==> src/rtl/uart_tx_cfg.sv <==
// Configurable UART transmitter: start bit, 5..9 data bits LSB first, optional parity, 1 or 2 stop bits.
// Each bit lasts OVERSAMPLE b_tick strobes; tx, tx_busy and tx_done are registered.
module uart_tx_cfg #(
  parameter int DATA_BITS  = 8,
  parameter int OVERSAMPLE = 16
) (
  input  logic                 clk,
  input  logic                 rst,
  input  logic                 start,
  input  logic                 b_tick,
  input  logic [DATA_BITS-1:0] tx_data,
  input  logic                 parity_en,
  input  logic                 parity_odd,
  input  logic                 two_stop,
  output logic                 tx_busy,
  output logic                 tx_done,
  output logic                 tx
);

  typedef enum logic [2:0] {
    S_IDLE   = 3'd0,
    S_WAIT   = 3'd1,
    S_START  = 3'd2,
    S_DATA   = 3'd3,
    S_PARITY = 3'd4,
    S_STOP   = 3'd5
  } state_t;

  localparam logic [5:0] TICK_LAST = 6'(OVERSAMPLE - 1);
  localparam logic [3:0] BIT_LAST  = 4'(DATA_BITS - 1);

  state_t               state_q, state_d;
  logic [5:0]           tick_q, tick_d;
  logic [3:0]           bit_q, bit_d;
  logic [DATA_BITS-1:0] shreg_q, shreg_d;
  logic [DATA_BITS-1:0] data_q, data_d;
  logic                 par_en_q, par_en_d;
  logic                 par_odd_q, par_odd_d;
  logic                 two_stop_q, two_stop_d;
  logic                 stop_q, stop_d;
  logic                 tx_q, tx_d;
  logic                 busy_q, busy_d;
  logic                 done_q, done_d;
  logic                 in_bit;
  logic                 bit_end;

  assign in_bit  = (state_q == S_START) || (state_q == S_DATA) ||
                   (state_q == S_PARITY) || (state_q == S_STOP);
  assign bit_end = in_bit && b_tick && (tick_q == TICK_LAST);

  always_ff @(posedge clk) begin
    if (rst) begin
      state_q    <= S_IDLE;
      tick_q     <= '0;
      bit_q      <= '0;
      shreg_q    <= '0;
      data_q     <= '0;
      par_en_q   <= 1'b0;
      par_odd_q  <= 1'b0;
      two_stop_q <= 1'b0;
      stop_q     <= 1'b0;
      tx_q       <= 1'b1;
      busy_q     <= 1'b0;
      done_q     <= 1'b0;
    end else begin
      state_q    <= state_d;
      tick_q     <= tick_d;
      bit_q      <= bit_d;
      shreg_q    <= shreg_d;
      data_q     <= data_d;
      par_en_q   <= par_en_d;
      par_odd_q  <= par_odd_d;
      two_stop_q <= two_stop_d;
      stop_q     <= stop_d;
      tx_q       <= tx_d;
      busy_q     <= busy_d;
      done_q     <= done_d;
    end
  end

  always_comb begin
    state_d    = state_q;
    tick_d     = tick_q;
    bit_d      = bit_q;
    shreg_d    = shreg_q;
    data_d     = data_q;
    par_en_d   = par_en_q;
    par_odd_d  = par_odd_q;
    two_stop_d = two_stop_q;
    stop_d     = stop_q;
    if (in_bit && b_tick) tick_d = bit_end ? 6'd0 : tick_q + 6'd1;
    case (state_q)
      S_IDLE: begin
        if (start) begin
          state_d    = S_WAIT;
          shreg_d    = tx_data;
          data_d     = tx_data;
          par_en_d   = parity_en;
          par_odd_d  = parity_odd;
          two_stop_d = two_stop;
          tick_d     = '0;
          bit_d      = '0;
          stop_d     = 1'b0;
        end
      end
      // A tick coincident with acceptance was seen in IDLE, so WAIT aligns to the next one.
      S_WAIT: begin
        tick_d = '0;
        if (b_tick) state_d = S_START;
      end
      S_START: begin
        bit_d = '0;
        if (bit_end) state_d = S_DATA;
      end
      S_DATA: begin
        if (bit_end) begin
          shreg_d = shreg_q >> 1;
          if (bit_q == BIT_LAST) state_d = par_en_q ? S_PARITY : S_STOP;
          else                   bit_d   = bit_q + 4'd1;
        end
      end
      S_PARITY: begin
        if (bit_end) begin
          state_d = S_STOP;
          stop_d  = 1'b0;
        end
      end
      S_STOP: begin
        if (bit_end) begin
          if (two_stop_q && !stop_q) begin
            stop_d = 1'b1;
          end else begin
            state_d = S_IDLE;
            stop_d  = 1'b0;
          end
        end
      end
      default: state_d = S_IDLE;
    endcase
  end

  // Outputs are decoded from the next state so the registered tx lines up with the state edge.
  always_comb begin
    case (state_d)
      S_START:  tx_d = 1'b0;
      S_DATA:   tx_d = shreg_d[0];
      S_PARITY: tx_d = (^data_q) ^ par_odd_q;
      default:  tx_d = 1'b1;
    endcase
    busy_d = (state_d != S_IDLE);
    done_d = (state_q == S_STOP) && (state_d == S_IDLE);
  end

  assign tx      = tx_q;
  assign tx_busy = busy_q;
  assign tx_done = done_q;

endmodule

==> config.mk <==
export PLATFORM = asap7
export DESIGN_NAME = uart_tx_cfg
export DESIGN_NICKNAME = d
export VERILOG_FILES = /design/src/rtl/uart_tx_cfg.sv
export SDC_FILE = /design/constraint.sdc
export NUM_CORES = 1
export LEC_CHECK = 0
export BUFFER_PORTS_ARGS = -buffer_cell BUFx4_ASAP7_75t_R
export CAP_MARGIN = 10
export CORE_MARGIN = 0.75
export CORE_UTILIZATION = 40
export CORNER = WC
export DETAILED_ROUTE_END_ITERATION = 8
export PLACE_DENSITY = 0.57
export REMOVE_ABC_BUFFERS = 1
export SYNTH_ARGS = -nofsm -noshare
export SYNTH_HDL_FRONTEND = slang
export SYNTH_SLANG_ARGS = --single-unit
==> constraint.sdc <==
# times in ps, capacitances in fF
create_clock -name clk -period 910 [get_ports clk]
set_input_delay 182 -clock clk [delete_from_list [all_inputs] [get_ports clk]]
set_output_delay 182 -clock clk [all_outputs]
set_load 0.5 [all_outputs]
==> results of run 1 <==
==> kinds of logic after synthesis <==
family,count (synthesis)
AND/OR/NAND/NOR,75
XOR/XNOR,13
buffers and inverters,40
AO/OA/AOI/OAI,53
flip-flops,36
==> per-stage QoR <==
step | hold WS [ps] | util [%] | worst slack, ps | area (um^2) | total power [mW]
6_report | 100 | 44.7 | 334 | 31.5 | 0.0876
5_1_grt | 105 | 44.7 | 307 | 31.5 | 0.0908
4_1_cts | 101 | 44.7 | 333 | 31.5 | 0.0884
3_5_place_dp | 101 | 43.3 | 340 | 30.5 | 0.0610
3_3_place_gp | 101 | 43.3 | 341 | 30.5 | 0.0611
2_1_floorplan | 96.8 | - | 378 | 27.0 | 0.0572
==> routing by layer <==
| metal | up-vias | wire length (um) |
|---|---|---|
| M1 | 750 | - |
| M2 | 956 | 197 |
| M3 | 91 | 220 |
| M4 | 17 | 29 |
| M5 | 0 | 10 |
| M6 | 0 | 0 |
| M7 | - | 0 |
==> report_power, final <==
group / internal, mW / switching, mW / total [mW]
Combinational: 0.00975 / 0.00781 / 0.0178
Clock: 0.0141 / 0.0141 / 0.0282
Sequential: 0.0398 / 0.00165 / 0.0416
Total: 0.0637 / 0.0235 / 0.0876
==> Yosys cell counts <==
| cell | number | area, um^2 |
|---|---|---|
| AND2x2 | 9 | 0.787 |
| AND3x1 | 7 | 0.612 |
| AND3x2 | 1 | 0.102 |
| AND4x1 | 4 | 0.408 |
| AND4x2 | 3 | 0.350 |
| AND5x2 | 1 | 0.292 |
| AO21x1 | 12 | 1.05 |
| AO22x1 | 1 | 0.131 |
| AO31x2 | 3 | 0.700 |
| AO32x1 | 6 | 0.700 |
| AOI21x1 | 5 | 0.583 |
| AOI221x1 | 1 | 0.204 |
| BUFx12f | 1 | 0.262 |
| BUFx2 | 14 | 1.02 |
| BUFx6f | 2 | 0.292 |
| DFFHQNx1 | 36 | 10.5 |
| INVx1 | 22 | 0.962 |
| INVx2 | 1 | 0.0583 |
| NAND2x1 | 14 | 1.22 |
| NOR2x1 | 19 | 1.66 |
| OA211x2 | 9 | 1.05 |
| OA21x2 | 10 | 1.02 |
| OA31x2 | 1 | 0.219 |
| OAI21x1 | 5 | 0.583 |
| OR2x2 | 3 | 0.262 |
| OR3x1 | 7 | 0.612 |
| OR4x1 | 3 | 0.306 |
| OR4x2 | 1 | 0.117 |
| OR5x1 | 2 | 0.233 |
| OR5x2 | 1 | 0.131 |
| XNOR2x1 | 1 | 0.175 |
| XNOR2x2 | 10 | 1.60 |
| XOR2x1 | 1 | 0.175 |
| XOR2x2 | 1 | 0.160 |
==> worst max path at each step <==
| stage | slack [ps] | to |
|---|---|---|
| CTS | 333 | tx_done |
| detailed placement | 340 | tx_done |
| finish | 334 | tx_done |
| floorplan | 378 | tx_done |
| global route | 307 | tx_done |
| global placement | 341 | tx_done |
==> worst max-delay path: stages, from the launching register on <==
cell	delay, ps
DFFHQNx1	142
INVx1	63
OR3x1	105
AO31x2	75
AND4x2	62
AND3x2	51
AND5x2	60
==> flip-flops by register name (all words and copies together), names as in the netlist <==
signal and count:
tick_q 6, tx 1, par_odd_q 1, bit_q 4, tx_busy 1, par_en_q 1, shreg_q 8, tx_done 1
stop_q 1, state_q 3, two_stop_q 1, data_q 8
==> cell type report <==
cell class	count	area (um^2)
clock inverters	2	0.190
clock buffers	6	0.802
well taps	62	1.81
fillers	345	39.0
repair buffers	17	1.74
inverters	23	1.02
multi-input cells	141	15.5
flip-flops and latches	36	10.5
==> out/metrics.csv, run 1 <==
metric;value;unit
synth_compound_area_share;21.9;%
cts_setup_buffers;0;
io_pins;18;
avgViaCountPerCell;6.32;
dr.pass1.iters;4;
reg2reg_depth;6;
track_usage;6.18;%
wl;458;um
area_delta_synth_final;10.4;%
first_iter_violations;29;
die-area;99.0;um^2
critPathRequiredTime;976;ps
synth_comb_area_leader;simple AND/OR/NAND/NOR gates;
r2r_setup_slack;334;ps
max_freq;1740;MHz
ys_types;34;
grt_use_m3;12.0;%
n_antenna_cell;0;
syn_area;28.5;um^2
numCtsBuffers;5;
worstSkewPairLatency;83;ps
worst_setup_path_start_kind;register;
cts.clk_slew.worst_paths;63;ps
final_common_cell;DFFHQNx1;
grt_setup_unrepaired;false;
timing.rr.start;state_q[2];
busiest_layer;M2;
clock_path_buffers;2;
grt_use_m4;2.03;%
initial_core_util;40.5;%
first_global_vias;1728;
dp_hpwl;335;um
r2r-end;tx_done;
grt_max_degree;21;
numPortBuffers;17;
setup_viol;0;
post_cts_resized;0;
avgSynthCellArea;0.132;um^2
yosys.area_share.xor_xnor;7.41;%
ir_drop;0.000718;V
ant_nets;0;
fin_tns_setup;0;ps
tritoncts;done;
crit_arrival;642;ps
die_width;9.95;um
min_path_cells;2;
skew;8.70;ps
drv_cap;0;
status;finished, final reports clean;
power_leakage;363;nW
dp.cells;279;
critPathLaunch;state_q[2];
power.density;2780;nW/um^2
synthAdderAreaFrac;0;%
final.min_clock_period;576;ps
worstMarginPinSlew;174;ps
synthesis.instances;217;
ys_ff_latch;36;
routed-via-count;1814;
hold_viol;0;
drc_errors;0;
fin_crit_sh;63.3;%
die_h;9.95;um
grt_first_pass_wirelength;770;um
htreeDepth;2;
yosys.area_share.simple;24.9;%
ctsRootBufferMaster;BUFx2;
hold_buffers;0;
cts.sinks;36;
min-delay-start;shreg_q[3];
critPathCaptureType;register;
slew_headroom;45.5;%
grt_overflow_total;0;
worst-path-max-fanout;15;
worstSetupPathType;reg -> reg;
final_cell_mix;DFFHQNx1, INVx1, NOR2x1;
gr-usage-m2;14.0;%
hold_end;shreg_q[3];
hold_class;reg -> reg;
core;70.5;um^2
drive_gt1_share;35.1;%
finalNonFillerCells;287;
ys_seq_area_share;36.8;%
ys_warn_count;1;
fin_nets;239;
std_cell_rows;31;
gp_congestion;0.581;
slew_violations;0;
drt-wirelength-per-cell;1.60;um
No activity file was read; power rests on OpenSTA's default activity.
==> run 2, diff against run 1 <==
==> constraint.sdc (replaced) <==
# times in ps, capacitances in fF
create_clock -name clk -period 544 [get_ports clk]
set_input_delay 108.8 -clock clk [delete_from_list [all_inputs] [get_ports clk]]
set_output_delay 108.8 -clock clk [all_outputs]
set_load 0.5 [all_outputs]
==> run 2 against run 1 <==
- sequential share of layout area shrank 0.092 points
- setup slack worse by 290 ps
- combinational power increased by 74%
- first-iteration DRC count is 38% higher
- clock skew grew 0.41 ps
- worst hold slack worse by 24 ps
- sequential cell count is the same
- sequential power rose by 65%
- count of clock-buffer cells in the layout up 1
- via count is 2.8% higher
- global-route usage rose by 0.13 points
- wire length rose by 7.6%
- critical endpoint unchanged
==> out/metrics.csv, run 2 (same netlist as run 1, synthesis figures left out) <==
metric;value;unit;change
die_h;9.95;um;unchanged
crit_arrival;563;ps;was 642 ps
cp_top_family;simple AND/OR/NAND/NOR gates;;unchanged
power_leakage;362;nW;was 363 nW
worst-path-max-fanout;7;;was 15
worst-path-stages;6;;unchanged
ir_drop;0.00122;V;was 0.000718 V
r2r_setup_slack;45;ps;was 334 ps
worst_setup_path_start_kind;register;;unchanged
core;70.5;um^2;unchanged
critPathRequiredTime;608;ps;was 976 ps
critPathCaptureType;register;;unchanged
dpl_worst_slack;49.5;ps;was 340 ps
drive_gt1_share;36.5;%;was 35.1%
path_cells;XOR2x1 > AND4x1 > AO31x2 > AND4x2 > AND3x2 > AND5x2;;was INVx1 > OR3x1 > AO31x2 > AND4x2 > AND3x2 > AND5x2
track_usage;6.31;%;was 6.18%
n_antenna_cell;0;;unchanged
dr.pass1.iters;3;;was 4
grt_first_pass_wirelength;784;um;was 770 um
timing.critical_path.slowest_cell_delay;117;ps;was 142 ps
ant_nets;0;;unchanged
r2r-end;tx_done;;unchanged
min-delay-start;tx_data[0];;was shreg_q[3]
numPortBuffers;17;;unchanged
post_cts_resized;0;;unchanged
cts.clk_slew.worst_paths;55;ps;was 63 ps
worstSetupPathType;reg -> reg;;unchanged
clock_path_buffers;2;;unchanged
max_freq;2010;MHz;was 1740 MHz
ctsRootBufferMaster;BUFx2;;unchanged
area_delta_synth_final;10.7;%;was 10.4%
critical_path_buf_inv_count;0;;was 1
std_cell_rows;31;;unchanged
final.min_clock_period;499;ps;was 576 ps
power.density;4310;nW/um^2;was 2780 nW/um^2
wl;493;um;was 458 um
die-area;99.0;um^2;unchanged
slew_headroom;54.6;%;was 45.5%
fin_crit_sh;91.6;%;was 63.3%
final_common_cell;DFFHQNx1;;unchanged
cts_setup_buffers;0;;unchanged
grt_max_degree;21;;unchanged
reg_top3;data_q x8, shreg_q x8, tick_q x6;;unchanged
first_iter_violations;40;;was 29
fin_ws;45.5;ps;was 334 ps
worstSetupEndpoint;tx_done;;unchanged
hold_class;in -> reg;;was reg -> reg
hold_buffers;0;;unchanged
io_pins;18;;unchanged
reg2reg_depth;6;;unchanged
grt_setup_unrepaired;false;;unchanged
htreeDepth;2;;unchanged
crit_path_top_delay_cell;DFFHQNx1;;unchanged
dp_hpwl;357;um;was 335 um
tritoncts;done;;unchanged
die_width;9.95;um;unchanged
final_cell_mix;DFFHQNx1, INVx1, NOR2x1;;unchanged
routed-via-count;1865;;was 1814
drc_errors;0;;unchanged
avgViaCountPerCell;6.39;;was 6.32
fillers;379;;was 345
drt-wirelength-per-cell;1.69;um;was 1.60 um
first_global_vias;1721;;was 1728
skew;9.11;ps;was 8.70 ps
cts.sinks;36;;unchanged
slew_violations;0;;unchanged
status;finished, final reports clean;;unchanged
worstSkewPairLatency;79;ps;was 83 ps
hold_viol;0;;unchanged
fin_tns_setup;0;ps;unchanged
timing.rr.start;state_q[1];;was state_q[2]
setup_viol;0;;unchanged
critPathLaunch;state_q[1];;was state_q[2]
fin_nets;244;;was 239
initial_core_util;40.5;%;unchanged
numCtsBuffers;5;;unchanged
gp_congestion;0.549;;was 0.581
drv_cap;0;;unchanged
worstMarginPinSlew;145;ps;was 174 ps
grt_overflow_total;0;;unchanged
[run 2: cell count changes in the layout (fill, tap and decap cells not counted)]
cell    change
INVx6       -1
BUFx24      -1
BUFx10      +1
BUFx2       +6
[run 2: where the power goes]
group	leakage, nW	internal, mW	switching, mW
combinational	255	0.0167	0.0141
clock	11.0	0.0154	0.0209
sequential	96.4	0.0666	0.00217
[run 2: worst register-to-register path: stages (launching register included)]
cell and delay (ps):
DFFHQNx1 117, XOR2x1 49, AND4x1 92, AO31x2 52
AND4x2 62, AND3x2 51, AND5x2 60
[run 2: layout make-up]
type	instances	area (um^2)	area share (%)
Multi-Input combinational cell	141	15.5	48.9
Sequential cell	36	10.5	33.2
Timing Repair Buffer	22	2.10	6.65
Tap cell	62	1.81	5.72
Inverter	23	1.02	3.23
Clock buffer	7	0.642	2.03
Clock inverter	1	0.0729	0.231
[run 2: metal layers]
metal | share of wire, % | track usage [%] | routed length (um) | vias to the layer above
M7 | 0 | 0 | 0 | -
M6 | 0 | 0 | 0 | 0
M5 | 1.6 | 1.82 | 8 | 0
M4 | 5.9 | 2.11 | 29 | 14
M3 | 46 | 11.5 | 228 | 74
M2 | 46 | 15.4 | 226 | 1017
M1 | - | - | - | 760
[run 2: through the flow]
step | std cells | cell area [um^2] | power (mW) | utilization, % | hold WS [ps]
5_1_grt | 292 | 31.6 | 0.141 | 44.8 | 71.8
4_1_cts | 292 | 31.6 | 0.137 | 44.8 | 74.7
2_1_floorplan | 200 | 27.0 | 0.0955 | - | 96.8
3_3_place_gp | 284 | 30.9 | 0.103 | 43.8 | 101
6_report | 292 | 31.6 | 0.136 | 44.8 | 75.6
3_5_place_dp | 284 | 30.9 | 0.102 | 43.8 | 102
[run 2: worst min-delay path by stage]
stage                     slack, ps  cells past startpoint         end
after floorplan                  97                      3  shreg_q[0]
after global placement          101                      3  shreg_q[0]
after detailed placement        102                      2  shreg_q[6]
after CTS                        75                      3  shreg_q[0]
after global routing             72                      3  shreg_q[0]
final                            76                      3  shreg_q[0]
==> run 3, diff against run 2 <==
--- a/config.mk
+++ b/config.mk
@@ -11,7 +11,7 @@
 export CORE_UTILIZATION = 40
 export CORNER = WC
 export DETAILED_ROUTE_END_ITERATION = 8
-export PLACE_DENSITY = 0.57
+export PLACE_DENSITY_LB_ADDON = 0.2
 export REMOVE_ABC_BUFFERS = 1
 export SYNTH_ARGS = -nofsm -noshare
 export SYNTH_HDL_FRONTEND = slang
==> run 3 against run 2 <==
- sequential power barely moved
- critical path depth did not move
- global-route usage barely moved
- non-clock buffer count did not move
- sequential cell count did not move
- cell count fell by 0.34%
- setup slack got worse by 2.9 ps
- first-iteration DRC count fell by 40%
==> out/metrics.csv, run 3 (same netlist as run 1, synthesis figures left out) <==
metric;value;unit;change
grt_setup_unrepaired;false;;unchanged
io_pins;18;;unchanged
core;70.5;um^2;unchanged
finalNonFillerCells;291;;was 292
drc_errors;0;;unchanged
cts_setup_buffers;0;;unchanged
tritoncts;done;;unchanged
first_iter_violations;24;;was 40
critPathRequiredTime;603;ps;was 608 ps
dpl_cell_area;30.9;um^2;unchanged
crit_arrival;561;ps;was 563 ps
grt_overflow_total;0;;unchanged
dp.cells;284;;unchanged
dp_hpwl;345;um;was 357 um
slew_violations;0;;unchanged
worst_setup_path_start_kind;register;;unchanged
fin_area;31.5;um^2;was 31.6 um^2
wl;479;um;was 493 um
min_path_cells;3;;unchanged
numPortBuffers;17;;unchanged
grt_first_pass_wirelength;774;um;was 784 um
cts.sinks;36;;unchanged
first_global_vias;1768;;was 1721
die_h;9.95;um;unchanged
numCtsBuffers;5;;unchanged
slew_headroom;54.6;%;about the same
worstMarginPinSlew;145;ps;about the same
hold_class;in -> reg;;unchanged
worst-path-max-fanout;7;;unchanged
worstSetupPathType;reg -> reg;;unchanged
post_cts_resized;0;;unchanged
track_usage;6.29;%;was 6.31%
r2r-end;tx_done;;unchanged
final_cell_mix;DFFHQNx1, INVx1, NOR2x1;;unchanged
fin_ws;42.6;ps;was 45.5 ps
skew;8.20;ps;was 9.11 ps
setup_viol;0;;unchanged
drv_cap;0;;unchanged
clock_path_buffers;2;;unchanged
std_cell_rows;31;;unchanged
drt-wirelength-per-cell;1.65;um;was 1.69 um
dr.pass1.iters;2;;was 3
critPathCaptureType;register;;unchanged
ctsRootBufferMaster;BUFx2;;unchanged
hold_end;shreg_q[0];;unchanged
final.min_clock_period;501;ps;was 499 ps
r2r_setup_slack;43;ps;was 45 ps
power_leakage;361;nW;was 362 nW
htreeDepth;2;;unchanged
hold_viol;0;;unchanged
ir_drop;0.000961;V;was 0.00122 V
drive_gt1_share;36.2;%;was 36.5%
finish.utilization;44.7;%;was 44.8%
die-area;99.0;um^2;unchanged
die_width;9.95;um;unchanged
status;finished, final reports clean;;unchanged
min-delay-start;tx_data[0];;unchanged
avgViaCountPerCell;6.30;;was 6.39
fin_crit_sh;92.2;%;was 91.6%
dpl_worst_slack;47.3;ps;was 49.5 ps
timing.rr.start;state_q[1];;unchanged
cts.clk_slew.worst_paths;51;ps;was 55 ps
reg_top3;data_q x8, shreg_q x8, tick_q x6;;unchanged
gp_congestion;0.552;;was 0.549
ant_nets;0;;unchanged
area_delta_synth_final;10.4;%;was 10.7%
hold_buffers;0;;unchanged
routed-via-count;1832;;was 1865
final_common_cell;DFFHQNx1;;unchanged
fin_nets;244;;unchanged
fin_tns_setup;0;ps;unchanged
max_freq;1990;MHz;was 2010 MHz
grt_max_degree;21;;unchanged
n_antenna_cell;0;;unchanged
power.density;4260;nW/um^2;was 4310 nW/um^2
reg2reg_depth;6;;unchanged
worstSkewPairLatency;78;ps;was 79 ps
initial_core_util;40.5;%;unchanged
==> run 3: report_power, final <==
group | leakage [nW] | internal, mW | switching (mW)
sequential | 96.4 | 0.0666 | 0.00223
combinational | 255 | 0.0167 | 0.0140
clock | 9.90 | 0.0148 | 0.0196
==> run 3: routing by layer <==
metal / global-route usage [%] / routed length [um]
M2: 14.0 / 208
M5: 2.38 / 12
M3: 12.2 / 230
M4: 2.07 / 28
M7: 0 / 0
M6: 0 / 0
==> run 3: layout make-up <==
cell class,count,area (um^2)
Inverter,23,1.02
Multi-Input combinational cell,141,15.5
Fill cell,356,39.0
Tap cell,62,1.81
Timing Repair Buffer,22,2.10
Sequential cell,36,10.5
Clock buffer,7,0.642
==> run 3: worst max-delay path: stages (launching register included) <==
cell and delay (ps):
DFFHQNx1 121, XOR2x1 50, AND4x1 91, AO31x2 49
AND4x2 62, AND3x2 51, AND5x2 60
==> run 3: worst max-delay path by stage <==
stage / startpoint / to / slack (ps) / depth (start not counted)
3_3_place_gp: state_q[1] / tx_done / 51 / 6
6_report: state_q[1] / tx_done / 43 / 6
3_5_place_dp: state_q[1] / tx_done / 47 / 6
5_1_grt: state_q[1] / tx_done / 32 / 6
2_1_floorplan: state_q[2] / tx_done / 12 / 6
4_1_cts: state_q[1] / tx_done / 45 / 6
==> run 3: metrics by stage <==
stage / total power [mW] / hold slack, ps
CTS: 0.135 / 75.5
finish: 0.134 / 78.7
floorplan: 0.0955 / 96.8
global route: 0.139 / 76.4
global placement: 0.102 / 100
detailed placement: 0.103 / 101
